## src/rtl/switch_control_pkg.sv

```systemverilog
// Shared constants, state encoding and small helpers for the switch allocator.
package switch_control_pkg;

  localparam int TAM_FLIT   = 16;  // flit width
  localparam int METADEFLIT = 8;   // half flit: y coordinate width
  localparam int NPORT      = 5;   // router ports
  localparam int PORT_IDX_W = 3;   // width of a port index

  // Port indices
  localparam logic [PORT_IDX_W-1:0] EAST  = 3'd0;
  localparam logic [PORT_IDX_W-1:0] WEST  = 3'd1;
  localparam logic [PORT_IDX_W-1:0] NORTH = 3'd2;
  localparam logic [PORT_IDX_W-1:0] SOUTH = 3'd3;
  localparam logic [PORT_IDX_W-1:0] LOCAL = 3'd4;
  localparam logic [PORT_IDX_W-1:0] LAST_PORT = 3'd4;

  // Routing result qualifier
  localparam logic [1:0] ROUTERCONTROL = 2'b00;  // no usable decision
  localparam logic [1:0] VALID_REGION  = 2'b01;  // outputPort is usable

  typedef enum logic [1:0] {
    S_IDLE  = 2'd0,
    S_ARB   = 2'd1,
    S_ROUTE = 2'd2,
    S_GRANT = 2'd3
  } sc_state_e;

  // Binary index of the set bit of a one-hot port vector.
  function automatic logic [PORT_IDX_W-1:0] onehot_encode(input logic [NPORT-1:0] oh);
    logic [PORT_IDX_W-1:0] idx;
    idx = '0;
    for (int i = 0; i < NPORT; i++) begin
      if (oh[i]) idx = PORT_IDX_W'(i);
    end
    return idx;
  endfunction

endpackage

```

## src/rtl/switch_control_routing.sv

```systemverilog
// XY routing: resolve the X coordinate first, then Y, else deliver locally.
module routingMechanism
  import switch_control_pkg::*;
#(
  parameter logic [TAM_FLIT-1:0] adress = 16'h0000
) (
  input  logic [TAM_FLIT-1:0] dest_i,
  output logic [NPORT-1:0]    output_port_o,
  output logic [1:0]          find_o
);

  localparam logic [TAM_FLIT-METADEFLIT-1:0] X_CUR = adress[TAM_FLIT-1:METADEFLIT];
  localparam logic [METADEFLIT-1:0]          Y_CUR = adress[METADEFLIT-1:0];

  logic [TAM_FLIT-METADEFLIT-1:0] x_dst;
  logic [METADEFLIT-1:0]          y_dst;

  assign x_dst = dest_i[TAM_FLIT-1:METADEFLIT];
  assign y_dst = dest_i[METADEFLIT-1:0];

  // Pick exactly one output direction for the latched destination.
  always_comb begin
    output_port_o = '0;
    find_o        = VALID_REGION;
    if (x_dst > X_CUR)      output_port_o[EAST]  = 1'b1;
    else if (x_dst < X_CUR) output_port_o[WEST]  = 1'b1;
    else if (y_dst > Y_CUR) output_port_o[NORTH] = 1'b1;
    else if (y_dst < Y_CUR) output_port_o[SOUTH] = 1'b1;
    else                    output_port_o[LOCAL] = 1'b1;
  end

endmodule

```

## src/rtl/switch_control.sv

```systemverilog
// Round-robin header arbitration, output-port reservation and release.
module switch_control
  import switch_control_pkg::*;
#(
  parameter logic [TAM_FLIT-1:0] adress = 16'h0000
) (
  input  logic                        clock,
  input  logic                        reset,
  input  logic [NPORT-1:0]            h,
  input  logic [NPORT*TAM_FLIT-1:0]   data,
  input  logic [NPORT-1:0]            sender,
  output logic [NPORT-1:0]            ack_h,
  output logic [NPORT-1:0]            free,
  output logic [NPORT*PORT_IDX_W-1:0] mux_in,
  output logic [NPORT*PORT_IDX_W-1:0] mux_out
);

  sc_state_e                 state_q, state_d;
  logic [PORT_IDX_W-1:0]     prev_q, prev_d;
  logic [PORT_IDX_W-1:0]     sel_q, sel_d;
  logic [TAM_FLIT-1:0]       dest_q, dest_d;
  logic [NPORT-1:0]          ack_q, ack_d;
  logic [NPORT-1:0]          free_q, free_d;
  logic [PORT_IDX_W-1:0]     mux_in_q[NPORT], mux_in_d[NPORT];
  logic [PORT_IDX_W-1:0]     mux_out_q[NPORT], mux_out_d[NPORT];

  logic [TAM_FLIT-1:0]       head[NPORT];
  logic [NPORT-1:0]          output_port;
  logic [1:0]                find;
  logic [PORT_IDX_W-1:0]     target;
  logic                      route_ok;

  // First requester after the last winner, wrapping 4 -> 0.
  function automatic logic [PORT_IDX_W-1:0] rr_pick(input logic [NPORT-1:0] req,
                                                     input logic [PORT_IDX_W-1:0] last);
    logic [PORT_IDX_W-1:0] idx;
    logic [PORT_IDX_W-1:0] pick;
    logic                  found;
    idx   = last;
    pick  = last;
    found = 1'b0;
    for (int k = 0; k < NPORT; k++) begin
      idx = (idx == LAST_PORT) ? '0 : idx + 3'd1;
      if (!found && req[idx]) begin
        pick  = idx;
        found = 1'b1;
      end
    end
    return pick;
  endfunction

  // Unpack heads and pack the select tables.
  generate
    for (genvar gi = 0; gi < NPORT; gi++) begin : g_port
      assign head[gi] = data[gi*TAM_FLIT +: TAM_FLIT];
      assign mux_in[gi*PORT_IDX_W +: PORT_IDX_W]  = mux_in_q[gi];
      assign mux_out[gi*PORT_IDX_W +: PORT_IDX_W] = mux_out_q[gi];
    end
  endgenerate

  routingMechanism #(.adress(adress)) u_routing (
    .dest_i        (dest_q),
    .output_port_o (output_port),
    .find_o        (find)
  );

  assign target   = onehot_encode(output_port);
  assign route_ok = (find == VALID_REGION) && (output_port != '0)
                    && ((output_port & (output_port - 5'd1)) == '0);

  assign ack_h = ack_q;
  assign free  = free_q;

  // Next-state: arbitration FSM plus the free-running port release.
  always_comb begin
    state_d   = state_q;
    prev_d    = prev_q;
    sel_d     = sel_q;
    dest_d    = dest_q;
    ack_d     = ack_q;
    free_d    = free_q;
    mux_in_d  = mux_in_q;
    mux_out_d = mux_out_q;

    for (int o = 0; o < NPORT; o++) begin
      if (!free_q[o] && !sender[mux_out_q[o]]) free_d[o] = 1'b1;
    end

    case (state_q)
      S_IDLE: begin
        if (|h) state_d = S_ARB;
      end
      S_ARB: begin
        if (|h) begin
          sel_d   = rr_pick(h, prev_q);
          dest_d  = head[sel_d];
          state_d = S_ROUTE;
        end else begin
          state_d = S_IDLE;
        end
      end
      S_ROUTE: begin
        // Winner goes to the back of the queue whether granted or blocked.
        prev_d  = sel_q;
        state_d = S_IDLE;
        if (route_ok && free_q[target]) begin
          free_d[target]    = 1'b0;
          mux_out_d[target] = sel_q;
          mux_in_d[sel_q]   = target;
          ack_d             = '0;
          ack_d[sel_q]      = 1'b1;
          state_d           = S_GRANT;
        end
      end
      S_GRANT: begin
        ack_d   = '0;
        state_d = S_IDLE;
      end
      default: state_d = S_IDLE;
    endcase
  end

  // State registers with asynchronous active-low reset.
  always_ff @(posedge clock or negedge reset) begin
    if (!reset) begin
      state_q <= S_IDLE;
      prev_q  <= LOCAL;
      sel_q   <= '0;
      dest_q  <= '0;
      ack_q   <= '0;
      free_q  <= '1;
      for (int i = 0; i < NPORT; i++) begin
        mux_in_q[i]  <= '0;
        mux_out_q[i] <= '0;
      end
    end else begin
      state_q   <= state_d;
      prev_q    <= prev_d;
      sel_q     <= sel_d;
      dest_q    <= dest_d;
      ack_q     <= ack_d;
      free_q    <= free_d;
      mux_in_q  <= mux_in_d;
      mux_out_q <= mux_out_d;
    end
  end

endmodule

```

## config.mk

```make
export PLATFORM = ihp-sg13g2
export DESIGN_NAME = switch_control
export DESIGN_NICKNAME = d
export VERILOG_FILES = /design/src/rtl/switch_control_pkg.sv /design/src/rtl/switch_control_routing.sv /design/src/rtl/switch_control.sv
export SDC_FILE = /design/constraint.sdc
export NUM_CORES = 1
export LEC_CHECK = 0
export BUFFER_PORTS_ARGS = -buffer_cell sg13g2_buf_4
export CELL_PAD_IN_SITES_DETAIL_PLACEMENT = 1
export CELL_PAD_IN_SITES_GLOBAL_PLACEMENT = 2
export CORE_ASPECT_RATIO = 0.7
export CORE_MARGIN = 25
export CORE_UTILIZATION = 36
export CTS_CLUSTER_DIAMETER = 100
export DETAILED_ROUTE_END_ITERATION = 12
export PLACE_DENSITY_LB_ADDON = 0.1
export SETUP_SLACK_MARGIN = 0.5
export SLEW_MARGIN = 25
export SYNTH_ARGS = -nofsm -noshare
export SYNTH_HDL_FRONTEND = slang
export SYNTH_SLANG_ARGS = --single-unit
```

## constraint.sdc

```tcl
create_clock -name clock -period 4 [get_ports clock]
set_input_delay 0.4 -clock clock [delete_from_list [all_inputs] [get_ports clock]]
set_output_delay 0.4 -clock clock [all_outputs]
set_load 0.005 [all_outputs]
```

==> results of run 1 <==
registers in the layout, summed over array words and instances (netlist names):
register,count
state_q,2
free,5
ack_h,5
dest_q,16
mux_in,10
sel_q,3
prev_q,3
mux_out,9
final timing paths:
kind,start,to,slack (ns),cells after the start
max reg2reg,prev_q[2]$_DFFE_PN1P_,dest_q[0]$_DFFE_PN0P_,0.90,15
min,free[1]$_DFF_PN1_,free[1]$_DFF_PN1_,0.28,1
min in group asynchronous,reset,free[1]$_DFF_PN1_,0.42,1
max,prev_q[2]$_DFFE_PN1P_,dest_q[0]$_DFFE_PN0P_,0.90,15
min reg2reg,free[1]$_DFF_PN1_,free[1]$_DFF_PN1_,0.28,1
max in group asynchronous,reset,mux_in[4]$_DFFE_PN0P_,2.86,4
power groups by stage:
stage / logic, mW / clock network [mW] / registers, mW
CTS: 1.62 / 0.303 / 1.10
detailed placement: 1.61 / 0 / 1.10
finish: 1.62 / 0.297 / 1.09
global placement: 1.60 / 0 / 1.10
global route: 1.79 / 0.323 / 1.12
floorplan: 1.30 / 0 / 1.06
cell usage in the layout (no fill, tap or decap), drive strengths merged, types with 12 or more instances in the layout:
master and instances:
and2 13, nor4 12, a22oi 24, or2 21, nor2b 17, nand2 36
buf 169, nor2 18, mux2 61, a21oi 14, nand3 26, o21ai 34
dfrbpq 53, inv 40
cell type report:
type,count,area [µm²],area share (%)
multi-input combinational,319,3660,41.6
tie,11,79.8,0.907
sequential,53,2600,29.5
clock buffer,9,212,2.41
timing repair buffer,160,2030,23.1
clock inverter,3,16.3,0.186
inverter,37,205,2.33
metal layers:
layer / routed length, µm / track usage [%] / part of all wire [%]
Metal2: 9200 / 15.0 / 46
Metal3: 10600 / 14.1 / 53
Metal4: 124 / 0.0241 / 0.62
Metal5: 14 / 0 / 0.070
stage by stage:
step                instances  power, mW
finish                    592       3.01
detailed placement        580       2.72
floorplan                 465       2.36
global route              592       3.22
CTS                       592       3.02
global placement          580       2.70
kinds of logic (layout without fill, tap and decap cells):
| group | after synthesis | in the layout |
|---|---|---|
| xor+xnor | 1 | 1 |
| compound gates | 82 | 82 |
| simple gates | 171 | 171 |
| other cells | 1 | 11 |
| buf+inv | 82 | 209 |
| flops | 53 | 53 |
| mux | 65 | 65 |
==> results.sh, run 1 <==
export IMPL_syn_inst=455
export IMPL_leakage_nw=637
export IMPL_fmax_ghz=0.323
export IMPL_gr_total_overflow=0
export IMPL_firstDrtPassIters=4
export IMPL_max_stage_delay_ns=0.37
export IMPL_yosysTopAreaCell="dfrbpq_1"
export IMPL_period_minus_slack_ns=3.10
export IMPL_vdd_drop_max_v=0.00499
export IMPL_die_h_um=167
export IMPL_finalWeightedCongestion=0.577
export IMPL_ys_warn_count=1
export IMPL_drc=0
export IMPL_n_antenna_cell=0
export IMPL_cts_root_buffer="buf_8"
export IMPL_syn_to_final_growth_pct=25.6
export IMPL_finalHoldViolCount=0
export IMPL_hold_buffers=0
export IMPL_synth_simple_area_share_pct=22.0
export IMPL_cts_tree="built"
export IMPL_ant_nets=0
export IMPL_fin_setup_tns_ns=0
export IMPL_synth_compound_area_share_pct=12.0
export IMPL_antenna_found_initial=0
export IMPL_grt_pass1_vias=4125
export IMPL_detail_route_vias_per_cell=6.11
export IMPL_synth_mux_area_share_pct=18.0
export IMPL_cts_sinks=53
export IMPL_path_buf_inv=5
export IMPL_slew_headroom_pct=80.7
export IMPL_synth_seq_cells=53
export IMPL_power_density_nw_per_um2=342
export IMPL_ys_types=35
export IMPL_fin_area_um2=8800
export IMPL_clkPwrFrac_pct=9.9
export IMPL_ys_flop_type="dfrbpq_1"
export IMPL_port_buffers=120
export IMPL_worstSkewPairLatency_ns=0.17
export IMPL_rows=30
export IMPL_drt_wirelength_per_cell_um=33.7
export IMPL_synth_area_um2=7010
export IMPL_drtIter0Drc=184
export IMPL_cp_end_kind="flip-flop"
export IMPL_nFillCells=1305
export IMPL_cp_common_cell="buf_1"
export IMPL_maxCapViolCount=0
export IMPL_die_x_um=217
export IMPL_clk_path_buf_depth=2
export IMPL_crit_path_cell_trace="buf_1 -> buf_1 -> nor2b_1 -> a22oi_1 -> o21ai_1 -> nand3_1 -> nand3_1 -> o21ai_1 -> o21ai_1 -> buf_1 -> buf_1 -> buf_1 -> mux2_1 -> a22oi_1 -> nand3_1"
export IMPL_fin_nets=683
export IMPL_h_tree_depth=3
export IMPL_fin_crit_sh_pct=77.5
export IMPL_final_layout_size_suffix_gt1_share_pct=23.0
export IMPL_grt_pass1_wl_um=30100
export IMPL_avgSynthCellArea_um2=15.4
export IMPL_tightestPinTransition_ns=0.483
export IMPL_critical_path_top_delay_family="buffers and inverters"
export IMPL_core_area_um2=18800
export IMPL_synth_xor_area_share_pct=0.207
export IMPL_setup_viol=0
export IMPL_path_class="reg2reg"
export IMPL_comb_power_share_pct=53.8
export IMPL_cts_clk_slew_worst_paths_ns=0.03
export IMPL_grt_usage_pct=7.28
export IMPL_rsz0062_at_grt="no"
export IMPL_synth_comb_area_leader="simple AND/OR/NAND/NOR gates"
export IMPL_netlist_area_leader_share_pct=37.0
export IMPL_sequentialPowerShare_pct=36.3
export IMPL_ys_seq_area_share_pct=37.0
export IMPL_cts_setup_buffers=0
export IMPL_p_int_mw=1.97
export IMPL_nWellTaps=0
export IMPL_ys_top_cells_by_count="mux2_1 (61), dfrbpq_1 (53), inv_1 (35), nand2_1 (35), o21ai_1 (34)"
export IMPL_post_synth_top_count_cell="mux2_1"
export IMPL_ioPinCount=132
export IMPL_cp_slowest_cell="o21ai_1"
export IMPL_place_ws_ns=0.988
export IMPL_final_util_pct=46.7
export IMPL_hold_path_class="reg2reg"
export IMPL_arrival_ns=3.14
export IMPL_cts_buffers=9
export IMPL_critPathLaunchType="flip-flop"
export IMPL_dieArea_um2=36100
export IMPL_num_vias=3620
export IMPL_placed_area_um2=8570
export IMPL_initial_core_util_pct=37.2
export IMPL_skew_ns=0.00222
export IMPL_wirelength_um=19900
export IMPL_timing_hold_ws_ns=0.277
export IMPL_fanout_violations=0
export IMPL_hpwl_um=17200
export IMPL_setup_ws_ns=0.902
export IMPL_worstPathRequired_ns=4.05
export IMPL_switchingPower_mw=1.04
export IMPL_drv_slew=0
export IMPL_p_sw_share_pct=34.6
export IMPL_crit_path_max_fanout=8
export IMPL_outcome="finished, final reports clean"
export IMPL_ctsResizeCount=0
export IMPL_ys_top_cells_by_area="dfrbpq_1 (37%), mux2_1 (16%), o21ai_1 (4.4%)"
export IMPL_grt_max_degree=9
(Power assumes the default switching activity.)
==> inputs of run 2 (changes only) <==
Settings changed: ABC_AREA from default to 1, CORE_UTILIZATION 36 to 31.
Clock period 4 ns to 3.2 ns, I/O delays scaled along.
==> run 2 against run 1 <==
Against the previous run:
- core utilization fell by 5.9 points
- register-to-register slack worse by 0.11 ns
- clock skew hardly changed
- non-clock buffer count is 3 lower
- die area is 10% higher
==> results.sh, run 2 <==
export IMPL_arrival_ns=2.46
export IMPL_drc=0
export IMPL_ant_nets=0
export IMPL_fin_setup_tns_ns=0
export IMPL_h_tree_depth=3
export IMPL_syn_to_final_growth_pct=27.5
export IMPL_max_stage_delay_ns=0.27
export IMPL_outcome="finished, final reports clean"
export IMPL_layout_commonest_cell="buf_4"
export IMPL_ys_flop_type="dfrbpq_1"
export IMPL_gr_total_overflow=0
export IMPL_place_ws_ns=0.604
export IMPL_die_x_um=228
export IMPL_dieArea_um2=39800
export IMPL_ys_types=32
export IMPL_placed_area_um2=8510
export IMPL_wirelength_um=20100
export IMPL_synth_area_um2=6880
export IMPL_skew_ns=0.00271
export IMPL_rsz0062_at_grt="yes"
export IMPL_drv_slew=0
export IMPL_post_synth_top_count_cell="nand3_1"
export IMPL_cp_end_kind="flip-flop"
export IMPL_fin_area_um2=8770
export IMPL_setup_ws_ns=0.795
export IMPL_slew_headroom_pct=84.6
export IMPL_avgSynthCellArea_um2=12.8
export IMPL_maxCapViolCount=0
export IMPL_final_layout_size_suffix_gt1_share_pct=26.8
export IMPL_num_vias=3865
export IMPL_fmax_ghz=0.416
export IMPL_tightestPinTransition_ns=0.387
export IMPL_antenna_found_initial=0
export IMPL_nWellTaps=0
export IMPL_top_register="dest_q"
export IMPL_cts_root_buffer="buf_8"
export IMPL_fin_nets=770
export IMPL_hpwl_um=17300
export IMPL_netlist_area_leader_share_pct=37.7
export IMPL_min_path_cells=2
export IMPL_ys_warn_count=1
export IMPL_crit_path_cell_trace="buf_2 -> inv_8 -> nor2_1 -> nor2_1 -> nor2_1 -> nand2_1 -> nand2_2 -> nand3_1 -> nand2_2 -> nor2_2 -> inv_1 -> nor2_2 -> nand2_2 -> nor2b_2 -> nor2_1 -> nand2_2 -> nand2_1 -> nand2_2 -> nor2_2 -> buf_1 -> a21oi_2 -> a21oi_2"
export IMPL_rows=32
export IMPL_grt_pass1_vias=4395
export IMPL_synth_seq_cells=53
export IMPL_fanout_violations=0
export IMPL_detail_route_vias_per_cell=5.69
export IMPL_path_class="reg2reg"
export IMPL_period_minus_slack_ns=2.41
export IMPL_largest_register_ffs=16
export IMPL_cp_slowest_cell="buf_1"
export IMPL_cts_sinks=53
export IMPL_worstPathRequired_ns=3.26
export IMPL_ff2ff_path_depth=22
export IMPL_core_area_um2=21500
export IMPL_setup_viol=0
export IMPL_firstDrtPassIters=4
export IMPL_ys_top_cells_by_count="nand3_1 (105), nand2_1 (102), dfrbpq_1 (53)"
export IMPL_grt_pass1_wl_um=30800
export IMPL_finalHoldViolCount=0
export IMPL_critPathLaunchType="flip-flop"
export IMPL_hold_path_class="reg2reg"
export IMPL_worstSkewPairLatency_ns=0.18
export IMPL_hold_buffers=0
export IMPL_clk_path_buf_depth=2
export IMPL_syn_inst=539
export IMPL_grt_max_degree=9
export IMPL_crit_path_max_fanout=8
export IMPL_final_cell_mix="buf_4 (121), nand3_1 (105), nand2_1 (102)"
export IMPL_drt_wirelength_per_cell_um=29.6
export IMPL_yosysTopAreaCell="dfrbpq_1"
export IMPL_n_antenna_cell=0
export IMPL_die_h_um=175
export IMPL_drtIter0Drc=225
export IMPL_ys_top_cells_by_area="dfrbpq_1 (38%), nand3_1 (14%), nand2_1 (11%)"
export IMPL_port_buffers=120
export IMPL_ioPinCount=132
export IMPL_grt_usage_pct=6.78
export IMPL_initial_core_util_pct=32.0
export IMPL_finalWeightedCongestion=0.517
export IMPL_cts_tree="built"
export IMPL_cts_buffers=9
export IMPL_ys_seq_area_share_pct=37.7
export IMPL_cts_clk_slew_worst_paths_ns=0.03
export IMPL_fin_crit_sh_pct=75.2
export IMPL_cp_common_cell="nand2_2"
run 2: cell types whose count changed in the layout (fill, tap and decap cells not counted), moves of 12 or more:
cell / change
and2_1: -12
nand2_1: +67
nand2_2: +14
a21oi_1: +21
nor2_1: +34
or2_1: -21
mux2_1: -60
a21oi_2: +19
a22oi_1: -22
nor2b_1: -14
nand3_1: +79
run 2: timing repair:
item | 4_1_cts | 5_1_grt
setup buffers | 0 | 2
setup endpoints to repair | 0 | 15
resized for setup | 0 | 6
run 2: cell families after synthesis:
family,after synthesis,synth area share (%)
mux,1,0.264
flops,53,37.7
other cells,1,0.106
simple gates,302,36.7
xor+xnor,1,0.211
compound gates,95,14.2
buf+inv,86,10.8
run 2: critical path, delay by kind of cell (launching register included):
family,cells,cell delay (ns)
buffers and inverters,4,0.54
AND/OR/NAND/NOR,16,1.34
flip-flops,1,0.20
AO/OA/AOI/OAI,2,0.21
run 2: per-stage QoR:
| stage | utilization, % | std cells | hold WS (ns) |
|---|---|---|---|
| 2_1_floorplan | - | 549 | 0.249 |
| 3_3_place_gp | 39.6 | 665 | 0.263 |
| 3_5_place_dp | 39.6 | 665 | 0.270 |
| 4_1_cts | 40.7 | 677 | 0.277 |
| 5_1_grt | 40.8 | 679 | 0.296 |
| 6_report | 40.8 | 679 | 0.272 |
run 2: cell type report:
class                           count  area [µm²]
Clock buffer                        9         212
Clock inverter                      3        16.3
Fill cell                        1604       12700
Inverter                           47         303
Multi-Input combinational cell    399        3530
Sequential cell                    53        2600
Tie cell                           11        79.8
Timing Repair Buffer              157        2030
run 2: per-layer routing:
metal	part of all wire [%]	track usage (%)	vias to the layer above	wire length (µm)
Metal5	0	0	-	0
Metal3	45	11.1	19	9060
Metal4	0.30	0	0	61
Metal2	55	16.6	1752	11000
Metal1	-	-	2094	-
run 2: worst paths after layout:
check / start / to / slack (ns)
hold reg to reg: free[1]$_DFF_PN1_ / free[1]$_DFF_PN1_ / 0.27
setup / recovery: prev_q[2]$_DFFE_PN1P_ / dest_q[6]$_DFFE_PN0P_ / 0.79
max in group asynchronous: reset / dest_q[5]$_DFFE_PN0P_ / 2.10
hold / removal: free[1]$_DFF_PN1_ / free[1]$_DFF_PN1_ / 0.27
min in group asynchronous: reset / ack_h[4]$_DFFE_PN0P_ / 0.35
setup reg to reg: prev_q[2]$_DFFE_PN1P_ / dest_q[6]$_DFFE_PN0P_ / 0.79
Power of run 2 is not shown: default switching activity piles up to over one toggle a cycle in this logic, so the estimate is an artifact.
